`src/rtl/kl_decode_pkg.sv`:
```
// Shared opcode encodings, ctrl_out field offsets and the decoded-instruction bundle
// for decode_stage_sb.
package kl_decode_pkg;

    localparam logic [2:0] OP_NOP = 3'b000;
    localparam logic [2:0] OP_LDR = 3'b011;
    localparam logic [2:0] OP_STR = 3'b100;
    localparam logic [2:0] OP_ALU = 3'b101;
    localparam logic [2:0] OP_MOV = 3'b110;

    localparam logic [1:0] ALU_ADD = 2'b00;
    localparam logic [1:0] ALU_CMP = 2'b01;
    localparam logic [1:0] ALU_AND = 2'b10;
    localparam logic [1:0] ALU_MVN = 2'b11;
    localparam logic [1:0] MOV_IMM = 2'b10;

    // Bit positions inside ctrl_out; pc sits above asel, opcode above pc.
    localparam int CTRL_WNUM_LSB  = 0;
    localparam int CTRL_WRITE     = 3;
    localparam int CTRL_SHIFT_LSB = 4;
    localparam int CTRL_ALUOP_LSB = 6;
    localparam int CTRL_LOADS     = 8;
    localparam int CTRL_BSEL      = 9;
    localparam int CTRL_ASEL      = 10;
    localparam int CTRL_PC_LSB    = 11;

    localparam int USED_RM = 2;
    localparam int USED_RN = 1;
    localparam int USED_RD = 0;

    typedef struct packed {
        logic [2:0] opcode;
        logic       asel;
        logic       bsel;
        logic       loads;
        logic [1:0] aluop;
        logic [1:0] shift;
        logic       write;
        logic [2:0] writenum;
        logic [2:0] rm;
        logic [2:0] rn;
        logic [2:0] rd;
        logic [2:0] used;
        logic [7:0] imm;
    } dec_t;

    function automatic dec_t decode(input logic [15:0] ir);
        dec_t d;
        d = '0;
        d.opcode = ir[15:13];
        case (ir[15:13])
            OP_NOP: d.opcode = OP_NOP;
            OP_MOV: begin
                d.bsel  = 1'b1;
                d.write = 1'b1;
                if (ir[12:11] == MOV_IMM) begin
                    d.asel     = 1'b1;
                    d.writenum = ir[10:8];
                    d.imm      = ir[7:0];
                end else begin
                    d.writenum = ir[7:5];
                    d.shift    = ir[4:3];
                    d.rm       = ir[2:0];
                    d.used     = 3'b100;
                end
            end
            OP_ALU: begin
                d.aluop = ir[12:11];
                d.shift = ir[4:3];
                d.rm    = ir[2:0];
                case (ir[12:11])
                    ALU_ADD, ALU_AND: begin
                        d.rn       = ir[10:8];
                        d.write    = 1'b1;
                        d.writenum = ir[7:5];
                        d.used     = 3'b110;
                    end
                    ALU_CMP: begin
                        d.rn    = ir[10:8];
                        d.loads = 1'b1;
                        d.used  = 3'b110;
                    end
                    ALU_MVN: begin
                        d.write    = 1'b1;
                        d.writenum = ir[7:5];
                        d.used     = 3'b100;
                    end
                    default: d.used = 3'b000;
                endcase
            end
            OP_STR: begin
                d.bsel = 1'b1;
                d.rm   = ir[10:8];
                d.rd   = ir[7:5];
                d.imm  = {{3{ir[4]}}, ir[4:0]};
                d.used = 3'b101;
            end
            OP_LDR: begin
                d.bsel     = 1'b1;
                d.rm       = ir[10:8];
                d.write    = 1'b1;
                d.writenum = ir[7:5];
                d.imm      = {{3{ir[4]}}, ir[4:0]};
                d.used     = 3'b100;
            end
            default: d.used = 3'b000;
        endcase
        return d;
    endfunction

endpackage

```
`src/rtl/kl_scoreboard.sv`:
```
// Per-register count of in-flight writes with same-cycle writeback bypass;
// reports whether the offered instruction must wait.
module kl_scoreboard
    import kl_decode_pkg::*;
#(
    parameter int SB_DEPTH = 3
) (
    input  logic       clk,
    input  logic       rst,
    input  logic       flush,
    input  logic       inc_en,
    input  logic [2:0] inc_num,
    input  logic       wb_valid,
    input  logic [2:0] wb_num,
    input  logic [2:0] used,
    input  logic [2:0] rm,
    input  logic [2:0] rn,
    input  logic [2:0] rd,
    input  logic       write,
    input  logic [2:0] writenum,
    output logic       blocked
);

    localparam int            CW  = $clog2(SB_DEPTH + 1);
    localparam logic [CW-1:0] SAT = CW'(SB_DEPTH);

    logic [CW-1:0] cnt [8];
    logic [CW-1:0] eff [8];
    logic [7:0]    inc;
    logic [7:0]    dec;

    for (genvar r = 0; r < 8; r++) begin : g_reg
        logic [CW-1:0] cnt_q;

        // A writeback against an empty counter is dropped rather than wrapping.
        assign dec[r] = wb_valid && (wb_num == 3'(r)) && (cnt_q != '0);
        assign inc[r] = inc_en && (inc_num == 3'(r));
        assign cnt[r] = cnt_q;
        assign eff[r] = cnt_q - CW'(dec[r]);

        always_ff @(posedge clk or posedge rst) begin
            if (rst)
                cnt_q <= '0;
            else if (flush)
                cnt_q <= '0;
            else if (inc[r] && !dec[r])
                cnt_q <= cnt_q + CW'(1);
            else if (dec[r] && !inc[r])
                cnt_q <= cnt_q - CW'(1);
        end
    end

    assign blocked = (used[USED_RM] && (eff[rm] != '0)) ||
                     (used[USED_RN] && (eff[rn] != '0)) ||
                     (used[USED_RD] && (eff[rd] != '0)) ||
                     (write && (eff[writenum] == SAT));

endmodule

```
`src/rtl/decode_stage_sb.sv`:
```
// Registered 16-bit instruction decoder with write scoreboard and valid/ready output.
// Define KL_DECODE_ILLEGAL_TRAP_EN to add illegal_out for opcodes 001/010/111.
module decode_stage_sb
    import kl_decode_pkg::*;
#(
    parameter int PC_W     = 8,
    parameter int DATA_W   = 16,
    parameter int SB_DEPTH = 3
) (
    input  logic              clk,
    input  logic              rst,
    input  logic              in_valid,
    output logic              in_ready,
    input  logic [15:0]       ir_in,
    input  logic [PC_W-1:0]   pc_in,
    input  logic              flush,
    input  logic              wb_valid,
    input  logic [2:0]        wb_num,
    output logic              out_valid,
    input  logic              out_ready,
    output logic [13+PC_W:0]  ctrl_out,
    output logic [2:0]        num_rm,
    output logic [2:0]        num_rn,
    output logic [2:0]        num_rd,
    output logic [2:0]        used_mask,
    output logic [DATA_W-1:0] sximm,
    output logic              hazard_stall
`ifdef KL_DECODE_ILLEGAL_TRAP_EN
    ,
    output logic              illegal_out
`endif
);

    dec_t             dec_p0;
    dec_t             dec_p1;
    logic [PC_W-1:0]  pc_p1;
    logic             vld_p1;
    logic             sb_block;
    logic             hazard;
    logic             accept;
    logic signed [7:0] imm_s;

    assign dec_p0 = decode(ir_in);

    kl_scoreboard #(
        .SB_DEPTH (SB_DEPTH)
    ) u_sb (
        .clk      (clk),
        .rst      (rst),
        .flush    (flush),
        .inc_en   (accept && dec_p0.write),
        .inc_num  (dec_p0.writenum),
        .wb_valid (wb_valid),
        .wb_num   (wb_num),
        .used     (dec_p0.used),
        .rm       (dec_p0.rm),
        .rn       (dec_p0.rn),
        .rd       (dec_p0.rd),
        .write    (dec_p0.write),
        .writenum (dec_p0.writenum),
        .blocked  (sb_block)
    );

    assign hazard       = in_valid && sb_block;
    assign in_ready     = !flush && !hazard && (!vld_p1 || out_ready);
    assign hazard_stall = hazard && !flush;
    assign accept       = in_valid && in_ready;

    // p0 -> p1: output register, held while the consumer stalls
    always_ff @(posedge clk or posedge rst) begin
        if (rst) begin
            vld_p1 <= 1'b0;
            dec_p1 <= '0;
            pc_p1  <= '0;
        end else begin
            if (flush)
                vld_p1 <= 1'b0;
            else if (accept)
                vld_p1 <= 1'b1;
            else if (out_ready)
                vld_p1 <= 1'b0;
            if (accept) begin
                dec_p1 <= dec_p0;
                pc_p1  <= pc_in;
            end
        end
    end

`ifdef KL_DECODE_ILLEGAL_TRAP_EN
    logic ill_p1;

    always_ff @(posedge clk or posedge rst) begin
        if (rst)
            ill_p1 <= 1'b0;
        else if (accept)
            ill_p1 <= (ir_in[15:13] == 3'b001) || (ir_in[15:13] == 3'b010) ||
                      (ir_in[15:13] == 3'b111);
    end

    assign illegal_out = ill_p1;
`endif

    always_comb begin
        ctrl_out = '0;
        ctrl_out[CTRL_WNUM_LSB +: 3]     = dec_p1.writenum;
        ctrl_out[CTRL_WRITE]             = dec_p1.write;
        ctrl_out[CTRL_SHIFT_LSB +: 2]    = dec_p1.shift;
        ctrl_out[CTRL_ALUOP_LSB +: 2]    = dec_p1.aluop;
        ctrl_out[CTRL_LOADS]             = dec_p1.loads;
        ctrl_out[CTRL_BSEL]              = dec_p1.bsel;
        ctrl_out[CTRL_ASEL]              = dec_p1.asel;
        ctrl_out[CTRL_PC_LSB +: PC_W]    = pc_p1;
        ctrl_out[CTRL_PC_LSB + PC_W +: 3] = dec_p1.opcode;
    end

    assign imm_s     = dec_p1.imm;
    assign sximm     = DATA_W'(imm_s);
    assign out_valid = vld_p1;
    assign num_rm    = dec_p1.rm;
    assign num_rn    = dec_p1.rn;
    assign num_rd    = dec_p1.rd;
    assign used_mask = dec_p1.used;

endmodule

```
`config.mk`:
```
export PLATFORM = ihp-sg13g2
export DESIGN_NAME = decode_stage_sb
export DESIGN_NICKNAME = d
export VERILOG_FILES = /design/src/rtl/kl_decode_pkg.sv /design/src/rtl/kl_scoreboard.sv /design/src/rtl/decode_stage_sb.sv
export SDC_FILE = /design/constraint.sdc
export NUM_CORES = 1
export LEC_CHECK = 0
export ABC_AREA = 1
export BUFFER_PORTS_ARGS = -buffer_cell sg13g2_buf_2
export CAP_MARGIN = 10
export CORE_ASPECT_RATIO = 1.5
export CORE_UTILIZATION = 45
export CTS_BUF_LIST = sg13g2_buf_4 sg13g2_buf_8
export CTS_CLUSTER_DIAMETER = 150
export CTS_CLUSTER_SIZE = 7
export DETAILED_ROUTE_END_ITERATION = 10
export GPL_TIMING_DRIVEN = 0
export PLACE_DENSITY = 0.68
export SYNTH_ARGS = -nofsm -noshare
export SYNTH_HDL_FRONTEND = slang
export SYNTH_SLANG_ARGS = --single-unit
```
`constraint.sdc`:
```
create_clock -name clk -period 2.1 [get_ports clk]
set_clock_uncertainty 0.2 [all_clocks]
set_input_delay 0.105 -clock clk [delete_from_list [all_inputs] [get_ports clk]]
set_output_delay 0.105 -clock clk [all_outputs]
set_load 0.01 [all_outputs]
```
==> results of run 1 <==
-- synth_stat cells --
master,instances,area share [%]
nand3b_1,3,0.56
buf_8,2,0.69
nor2b_2,2,0.37
nand4_1,5,0.80
nor2b_1,4,0.53
buf_1,21,2.2
nand2_2,5,0.80
inv_4,3,0.48
dfrbpq_1,59,42
a21oi_1,32,4.3
and3_1,1,0.19
inv_1,57,4.5
nand2_1,112,12
buf_4,1,0.21
a21oi_2,2,0.43
mux2_1,13,3.5
o21ai_1,37,4.9
nand3_1,56,7.4
a21o_1,6,1.1
nor2_2,8,1.3
or2_1,1,0.13
inv_2,2,0.21
nor3_1,3,0.40
a22oi_1,6,0.95
xnor2_1,8,1.7
xor2_1,8,1.7
nor2_1,37,3.9
buf_2,3,0.40
nand2b_2,2,0.43
nand2b_1,10,1.3
nor3_2,1,0.24
-- flip-flops by register name, summed over array words and instances, names as in the netlist, 3 cells and up --
register / flops
imm_s: 8
num_rn: 3
pc_p1: 8
ctrl_out: 14
used_mask: 3
u_sb.g.cnt_q: 16
num_rd: 3
num_rm: 3
-- placed cells by master, fill, tap and decap left out, types with 6 or more instances in the layout --
cell             n
buf_1          101
dfrbpq_1        55
nand2b_1        10
buf_8           26
nor2_2          16
a22oi_1          6
o21ai_1         37
a21o_1           6
inv_1           54
nand2_1         95
nand2_2         22
a21oi_2         20
buf_16          11
xnor2_1          8
nor2_1          29
mux2_1          13
nand3_1         56
buf_2           92
a21oi_1         14
inv_2            7
dlygate4sd3_1   27
xor2_1           8
-- stage by stage --
stage	cells	utilization, %
finish	750	68.3
global route	750	68.3
CTS	727	63.4
detailed placement	616	52.6
global placement	594	51.5
floorplan	510	-
-- worst max path at each step --
stage	cells after the start	to	start	slack [ns]
after floorplan	19	u_sb.g_reg[1].cnt_q[1]	ir_in[13]	0.20
after global placement	19	u_sb.g_reg[3].cnt_q[1]	ir_in[13]	-0.30
after detailed placement	20	imm_s[1]	ir_in[13]	-0.62
after CTS	25	u_sb.g_reg[1].cnt_q[0]	ir_in[15]	-0.05
after global routing	28	imm_s[4]	ir_in[15]	-0.41
final	28	ctrl_out[6]	ir_in[15]	-0.29
-- report_power, final --
group | switching, mW | internal (mW) | total, mW
sequential | 0.145 | 1.89 | 2.04
combinational | 0.608 | 0.605 | 1.21
clock | 0.349 | 0.594 | 0.943
total | 1.10 | 3.09 | 4.19
-- worst reg2reg max path, stage by stage, from the launching register on --
cell	delay, ns
dfrbpq_2	0.21
inv_4	0.04
nor2_1	0.04
nor2_2	0.11
buf_1	0.09
buf_1	0.06
nand2_1	0.05
nand3_1	0.06
nand3_1	0.09
nor2b_2	0.11
nor2_2	0.07
buf_2	0.10
nand4_1	0.13
buf_4	0.12
buf_8	0.08
buf_16	0.07
buf_4	0.09
buf_16	0.08
inv_8	0.03
buf_1	0.07
nand4_1	0.12
buf_1	0.10
o21ai_1	0.04
-- final cells by class --
class,count,area (µm²),share of cell area [%]
inverters,62,397,3.95
clock buffers,17,401,3.99
clock inverters,5,27.2,0.271
plain buffers,21,343,3.41
multi-input cells,362,3530,35.2
repair buffers,224,2450,24.4
flip-flops and latches,59,2900,28.8
-- timing repair --
| action | 4_1_cts | 5_1_grt |
|---|---|---|
| setup endpoints to repair | 58 | 60 |
| setup buffers | 69 | 40 |
| gates resized for setup | 46 | 72 |
| hold buffers | 27 | 0 |
| pin swaps | 35 | 32 |
| endpoints found under the hold margin | 31 | 0 |
-- metal layers --
layer	routed length [µm]	vias to the layer above	GRT usage, %
Metal5	8	-	0
Metal4	2160	2	1.39
Metal3	6790	282	12.2
Metal2	11500	2077	30.2
Metal1	-	2183	-
-- kinds of logic after synthesis --
logic type / after synthesis
buffers and inverters: 89
and+or+nand+nor: 250
xor gates and xnor gates: 16
muxes: 13
DFF: 59
AOI/OAI and AO/OA: 83
==> results by group, run 1 <==
Route
  – Routed WL: about 20 mm
  – Avg Vias per Cell: ~6.1
  – Iter 0 DRT Violations: approximately 370
  – DRC: 0
  – Post-DR wirelength/cell: ~27 µm
  – DR pass1 iterations: 5
  – Routed vias: between 4000 and 5000
  – Post-DRT Antenna Nets: 0

Synth
  – Cell Area, Synth: between 6000 and 7000 µm²
  – Xor/xnor share of the synthesized area: between 3 and 4%
  – Sequential area share after synthesis: 42.4%
  – Synth Net Count: about 540
  – Synth warn: 1
  – Cells after Synth: 510
  – Compound-Gate Fraction of Synth Area: 11.7%
  – Synth cell types: 31
  – Post-synthesis simple-gate area fraction: 30.3%
  – Post-synthesis mux area share: 3.46%
  – Largest family of logic cells by synthesized area: simple AND/OR/NAND/NOR gates
  – #FFs+latches synth: 59
  – Syn avg cell area: between 10 and 15 µm²

Worst setup path
  – Delay-heaviest family, CP: buffers and inverters
  – Critical Path Source Type: input port
  – CP required: around 2.0 ns
  – Slowest stage delay, CP: about 0.15 ns
  – R2R Setup Slk: -0.20 ns
  – Critical Path Sink Type: flip-flop
  – Cell mode on critical path: buf_1
  – Critical path's slowest cell: nand4_1
  – Critical R2R Launch: u_sb.g_reg[7].cnt_q[0]
  – WS Path Type: input port to flip-flop
  – Worst R2R End: ctrl_out[6]
  – Crit path buf inv count: 19
  – R2R depth: 22
  – Crit path max fanout: 5
  – Critical Path AT: 2.28 ns

Clock tree
  – Clock root buffer: buf_8
  – Worst-Skew Late Latency: ~0.23 ns
  – CTS H-tree lvls: 4
  – CTS tree: built
  – Clock-pin transition on the worst setup and hold timing paths: 0.03 ns
  – CTS Sinks: 59
  – Clk buf depth: 2
  – CTS buffer count: 17

Placement
  – DP Wirelength: around 13 mm
  – Dpl ws: -0.616 ns
  – GP Congestion: 0.501
  – Port bufs: 84
  – Placed cell area: 7750 µm²

STA
  – Final WS setup: -0.289 ns
  – TNS Setup: -10.45 ns
  – WHS: 0.0336 ns
  – Max-fanout violation count: 1
  – Final min period: between 2 and 2.5 ns
  – Final setup violation count: 59
  – Worst Max-Slew Pin Slew: 0.252 ns
  – Max Transition Viols Final: 0
  – Crit share post-route: 114%
  – RSZ-0062 raised after global routing: true
  – Fmax: approximately 420 MHz
  – Final Hold Vio Count: 0
  – Slew headroom: 89.9%

Pwr
  – Pleak: 377 nW
  – Peak supply drop: roughly 3.5 mV
  – Pwr dens: ~420 nW/µm²
  – Final Power: around 4.2 mW

Global route
  – Initial antenna violation count: 0
  – Largest net degree at the start of global routing: 17
  – Total gr overflow: 0
  – Global-route wire length before repair: 28.4 mm
  – Number of global-route vias before repair: a little over 4000
  – Global Route Usage Sum: 10.4%

Hold path
  – Type of the tightest min-delay check: input port to flip-flop
  – Hold endpoint: u_sb.g_reg[3].cnt_q[0]
  – Hold path depth: 5
  – Worst Min Path Start: flush

Die
  – I/O pins: 86
  – Die area: 25200 µm²
  – Die X: about 140 µm
  – # rows: 39
  – Core Area: around 15000 µm²
  – Starting density of the core: a little under half
  – Die H: roughly 190 µm
  – Tap cell count: 0

Outcome
  – Failing checks: fanout limit, setup timing
  – Outcome: finished, violations left

Final layout
  – Fin nets: 780
  – Fill cell count: ~700
  – Antenna cells: 0
  – Area delta synth->final: 47.3%
  – Design Area, Final: 10100 µm²
  – Layout cell share with drive strength beyond 1: 28.8%

Flow run
  – Max-Cap Viols: 0
(Power assumes the default switching activity.)
==> inputs of run 2 (changes only) <==
TNS_END_PERCENT = 30   (was not set)
clock period = 3 ns   (was 2.1 ns; I/O delays follow)
==> run 2 against run 1 <==
The flow finishes with violations (fanout limit); largest cell class unchanged; combinational power decreased by 44%; critical endpoint is now u_sb.g_reg[1].cnt_q[1]; via count down 13%; worst hold slack worse by 0.029 ns.
==> results by group, run 2 (synthesized netlist as in run 1, its figures left out) <==
Outcome
  – Outcome: finished, violations left
  – Failing checks: fanout limit

Global route
  – Largest net degree at the start of global routing: 17
  – Number of global-route vias before repair: between 3000 and 4000
  – Global-route wire length before repair: 25.8 mm
  – Global Route Usage Sum: under 10%
  – Total gr overflow: 0
  – Initial antenna violation count: 0

Worst setup path
  – WS Path Type: input port to flip-flop
  – Cell mode on critical path: nand3_1
  – Critical Path Sink Type: flip-flop
  – Crit path buf inv count: 8
  – Critical path's slowest cell: dlygate4sd3_1
  – Crit path max fanout: 8
  – Delay-heaviest family, CP: simple AND/OR/NAND/NOR gates
  – CP required: slightly below 3 ns
  – Critical Path Source Type: input port
  – Critical-path cell list: dlygate4sd3_1 -> buf_2 -> inv_4 -> nor2_2 -> nand2_2 -> nand2_2 -> inv_4 -> o21ai_1 -> inv_1 -> nand3_1 -> nand3_1 -> nand2_1 -> nor2b_1 -> nor2_2 -> nand4_1 -> buf_4 -> buf_8 -> buf_2 -> nor3_2 -> nand3_1 -> nand2_1 -> nand3_1 -> nand2_1
  – Slowest stage delay, CP: 0.35 ns
  – Critical Path AT: 2.71 ns

STA
  – Max-fanout violation count: 1
  – Max Transition Viols Final: 0
  – Final Hold Vio Count: 0
  – Worst Max-Slew Pin Slew: 0.258 ns
  – Fmax: between 300 and 400 MHz
  – Final min period: 2.81 ns
  – TNS Setup: 0 ns
  – Slew headroom: between 80% and 90%
  – Crit share post-route: 93.6%
  – Final setup violation count: 0

Die
  – # rows: 39
  – Starting density of the core: a little under half
  – I/O pins: 86
  – Die area: 25200 µm²
  – Die H: ~190 µm
  – Core Area: approximately 15000 µm²
  – Die X: roughly 140 µm
  – Tap cell count: 0

Flow run
  – Max-Cap Viols: 0

Route
  – Post-DR wirelength/cell: 25.4 µm
  – Avg Vias per Cell: between 5 and 6
  – DR pass1 iterations: 4
  – Post-DRT Antenna Nets: 0
  – Metal2 Wirelength: around 9.9 mm
  – Routed vias: ~4000
  – Iter 0 DRT Violations: 313
  – DRC: 0
  – Length of routed Metal3 wiring: between 6 and 7 mm
  – Routed WL: between 15 and 20 mm
  – Metal4 WL: about 1.0 mm

Final layout
  – Area of the multi-input gates: between 3000 and 4000 µm²
  – FF+latch area: just under 3000 µm²
  – Fin nets: 700
  – Most frequent cells in the layout: 110 x nand2_1, 90 x buf_2, 60 x inv_1
  – Most common cell after layout, fill and taps aside: nand2_1
  – Max FFs per register: 16
  – Layout cell share with drive strength beyond 1: 20.7%
  – Non-Filler Instances: 670
  – Antenna cells: 0
  – Biggest register: u_sb.g.cnt_q
  – Area delta synth->final: 26.5%
  – Fill cell count: 840

Placement
  – Post-Place Cells: between 600 and 700
  – Port bufs: 84
  – GP Congestion: 0.501
  – DP Wirelength: 13.5 mm

Clock tree
  – CTS H-tree lvls: 4
  – CTS tree: built
  – CTS Sinks: 59
  – Clock-pin transition on the worst setup and hold timing paths: about 0.030 ns
  – Worst-Skew Late Latency: 0.22 ns
  – Clk buf depth: 2
  – CTS buffer count: 17
  – Clock root buffer: buf_8

Pwr
  – Pwr dens: about 320 nW/µm²
  – Pleak: ~430 nW
  – Peak supply drop: slightly above 4 mV

Hold path
  – Type of the tightest min-delay check: input port to flip-flop
[run 2: cell count changes in the layout (fill, tap and decap cells not counted), sizes merged]
cell	change
buf	-76
dlygate4sd3	-4
[run 2: layout make-up]
class	count	share of cell area (%)
Buffer	27	2.80
Clock buffer	17	4.65
Clock inverter	5	0.315
Inverter	62	4.18
Multi-Input combinational cell	362	38.7
Sequential cell	59	33.5
Timing Repair Buffer	138	15.9
[run 2: final timing paths]
check	from	endpoint	slack, ns	cells past startpoint
min in group asynchronous	rst	u_sb.g_reg[1].cnt_q[1]	0.28	4
hold / removal	ir_in[8]	num_rn[0]	0.005	3
setup reg to reg	u_sb.g_reg[7].cnt_q[0]	u_sb.g_reg[1].cnt_q[1]	0.58	17
max in group asynchronous	rst	pc_p1[3]	1.73	6
setup / recovery	ir_in[15]	u_sb.g_reg[1].cnt_q[1]	0.19	23
hold reg to reg	ctrl_out[19]	ctrl_out[19]	0.09	2
[run 2: tightest hold or removal path, cell delays in order]
cell and delay (ns):
buf_2 0.09, nand2_2 0.07, o21ai_1 0.07
[run 2: report_power, final]
part           internal, mW  switching, mW
Combinational         0.312          0.370
Sequential             1.32         0.0815
Clock                 0.416          0.238
[run 2: metal layers]
| metal | vias to the layer above | part of all wire [%] | track usage (%) |
|---|---|---|---|
| Metal1 | 2024 | - | - |
| Metal2 | 1765 | 58 | 26.6 |
| Metal3 | 147 | 36 | 11.8 |
| Metal4 | 0 | 6.1 | 0.935 |
| Metal5 | - | 0 | 0 |
[run 2: what timing repair did]
action / 4_1_cts / 5_1_grt
setup buffers: 0 / 9
hold buffers: 22 / 1
endpoints found under the setup margin: 0 / 33
hold endpoints to repair: 26 / 1
gates resized for setup: 0 / 7
[run 2: per-stage QoR]
step	setup WS (ns)	instance area (µm²)	power [mW]	util, %	hold WS (ns)
floorplan	1.06	6820	1.80	-	0.0315
global route	-0.00576	8630	2.87	58.6	0.0171
CTS	0.0906	8530	2.74	58.0	0.0190
finish	0.191	8630	2.74	58.6	0.00472
global placement	0.552	7590	2.03	51.5	0.0785
detailed placement	0.239	7750	2.07	52.6	0.0854
==> inputs of run 3 (changes only) <==
CORE_UTILIZATION = 48   (was 45)
PLACE_DENSITY = 0.72   (was 0.68)
==> run 3 against run 2 <==
The flow still finishes with violations (fanout limit); power shrank 0.14%; via count down 0.81%; critical path depth fell by 1; clock-buffer cell count is the same; maximum frequency rose by 1.2%; utilization up 3.0 points; largest power group unchanged; highest routed layer unchanged.
==> results by group, run 3 (synthesized netlist as in run 1, its figures left out) <==
Die
  – Starting density of the core: between 40% and 50%
  – # rows: 38
  – Die X: around 130 µm
  – I/O pins: 86
  – Tap cell count: 0
  – Core Area: about 14000 µm²
  – Die area: about 24000 µm²
  – Die H: ~180 µm

Global route
  – Global Route Usage Sum: around 9.7%
  – GR Util Metal4: less than 1%
  – Largest net degree at the start of global routing: 17
  – Initial antenna violation count: 0
  – Number of global-route vias before repair: 3711
  – Top Usage Layer GRT: Metal2
  – Total gr overflow: 0
  – Global-route wire length before repair: ~26 mm
  – GRT Metal3 Usage: a little under an eighth
  – Metal2 Track Usage GR: between 20 and 30%

Worst setup path
  – Critical-path cell list: dlygate4sd3_1 -> buf_2 -> inv_4 -> nor2b_2 -> nand2_2 -> nand2_1 -> nand2_1 -> o21ai_1 -> a21oi_1 -> o21ai_1 -> nand3_1 -> nor2b_1 -> nor2_2 -> nand4_1 -> buf_4 -> buf_8 -> buf_4 -> nor3_2 -> nand3_1 -> nand2_1 -> nand3_1 -> nand2_1
  – Crit path buf inv count: 6
  – Slowest stage delay, CP: between 0.3 and 0.4 ns
  – Critical Path Source Type: input port
  – Critical Path AT: 2.69 ns
  – Delay-heaviest family, CP: simple AND/OR/NAND/NOR gates
  – Cell mode on critical path: nand2_1
  – Critical Path Sink Type: flip-flop
  – Crit path max fanout: 8
  – WS Path Type: input port to flip-flop
  – CP required: approximately 2.9 ns
  – Critical path's slowest cell: dlygate4sd3_1

STA
  – Worst Max-Slew Pin Slew: around 0.25 ns
  – RSZ-0062 raised after global routing: false
  – Final min period: between 2 and 3 ns
  – Final WS setup: approximately 0.22 ns
  – Max Transition Viols Final: 0
  – Slew headroom: approximately nine tenths
  – Max-fanout violation count: 1
  – Fmax: about 360 MHz
  – Final Hold Vio Count: 0
  – Final setup violation count: 0
  – TNS Setup: 0 ns
  – Crit share post-route: between 90% and 100%

Route
  – Post-DR wirelength/cell: between 20 and 25 µm
  – Routed WL: 16.6 mm
  – DR pass1 iterations: 4
  – Post-DRT Antenna Nets: 0
  – Routed vias: between 3000 and 4000
  – Iter 0 DRT Violations: approximately 260
  – Avg Vias per Cell: about 5.9
  – DRC: 0

Pwr
  – Pleak: approximately 390 nW
  – Peak supply drop: roughly 7.0 mV
  – Pwr dens: roughly 320 nW/µm²

Final layout
  – Layout cell share with drive strength beyond 1: approximately a fifth
  – Biggest register: u_sb.g.cnt_q
  – Area delta synth->final: 25.7%
  – Most common cell after layout, fill and taps aside: nand2_1
  – Fin nets: around 700
  – Max FFs per register: 16
  – Antenna cells: 0
  – Most frequent cells in the layout: 112 x nand2_1, 87 x buf_2, 61 x inv_1

Clock tree
  – Clock root buffer: buf_8
  – CTS Sinks: between 50 and 60
  – Clk buf depth: 2
  – CTS tree: built
  – Worst-Skew Late Latency: about 0.23 ns
  – Clock-pin transition on the worst setup and hold timing paths: 0.03 ns
  – CTS H-tree lvls: 4
  – CTS buffer count: 17

Placement
  – DP Wirelength: between 10 and 15 mm
  – GP Congestion: a little under 0.5
  – Port bufs: between 80 and 90
  – Dpl ws: around 0.28 ns

Outcome
  – Outcome: finished, violations left
  – Failing checks: fanout limit

Flow run
  – Max-Cap Viols: 0

Hold path
  – Type of the tightest min-delay check: input port to flip-flop
-- run 3: cell types whose count changed in the layout (fill, tap and decap cells not counted), moves of 2 or more --
cell / before / now
buf_2: 90 / 87
buf_1: 49 / 47
nand2_1: 110 / 112
nand2_2: 7 / 5
-- run 3: layout make-up --
class,instances,area (µm²)
fill,744,5350
multi-input combinational,362,3330
sequential,59,2890
timing repair buffer,133,1320
clock buffer,17,401
inverter,62,359
buffer,27,241
clock inverter,5,27.2
-- run 3: path summary, 6_finish.rpt --
check,from,to,slack (ns),cells past startpoint
setup / recovery,ir_in[13],u_sb.g_reg[1].cnt_q[1],0.22,22
hold / removal,ir_in[5],imm_s[5],0.05,3
setup reg to reg,u_sb.g_reg[2].cnt_q[0],u_sb.g_reg[1].cnt_q[1],0.64,19
hold reg to reg,ctrl_out[0],ctrl_out[0],0.09,2
max in group asynchronous,rst,pc_p1[1],1.55,7
min in group asynchronous,rst,u_sb.g_reg[4].cnt_q[1],0.23,4
-- run 3: per-layer routing --
layer,wire [µm],part of all wire (%)
Metal2,9480,57
Metal4,1070,6.4
Metal5,0,0
Metal3,6060,36
-- run 3: through the flow --
| step | power, mW | area, µm² | util, % | hold WS [ns] | cells |
|---|---|---|---|---|---|
| after floorplan | 1.80 | 6820 | - | 0.0315 | 510 |
| after global placement | 2.03 | 7590 | 54.5 | 0.0778 | 594 |
| after detailed placement | 2.06 | 7750 | 55.6 | 0.0822 | 616 |
| after CTS | 2.74 | 8530 | 61.3 | 0.0301 | 660 |
| after global routing | 2.87 | 8580 | 61.6 | 0.0384 | 665 |
| final | 2.74 | 8580 | 61.6 | 0.0460 | 665 |
-- run 3: power breakdown --
part	total [mW]	switching (mW)	internal, mW
sequential	1.40	0.0816	1.32
clock	0.655	0.239	0.416
combinational	0.677	0.366	0.311
-- run 3: worst register-to-register path, stage delays in order, from the launching register on --
cell and delay (ns):
dfrbpq_1 0.17, buf_1 0.15, nor2_1 0.07, nor2_1 0.15
xnor2_1 0.13, nor2_1 0.06, a21oi_1 0.08, nand2_1 0.06
nand2_1 0.05, nand2_1 0.05, nand2_1 0.05, nand4_1 0.13
buf_4 0.12, buf_8 0.08, buf_4 0.10, nor3_2 0.16
nand3_1 0.19, nand2_1 0.08, nand3_1 0.10, nand2_1 0.04
-- run 3: what timing repair did --
action / in CTS / in global routing
setup endpoints to repair: 0 / 30
gates resized for setup: 0 / 3
endpoints found under the hold margin: 27 / 0
setup buffers: 0 / 5
hold buffers: 22 / 0
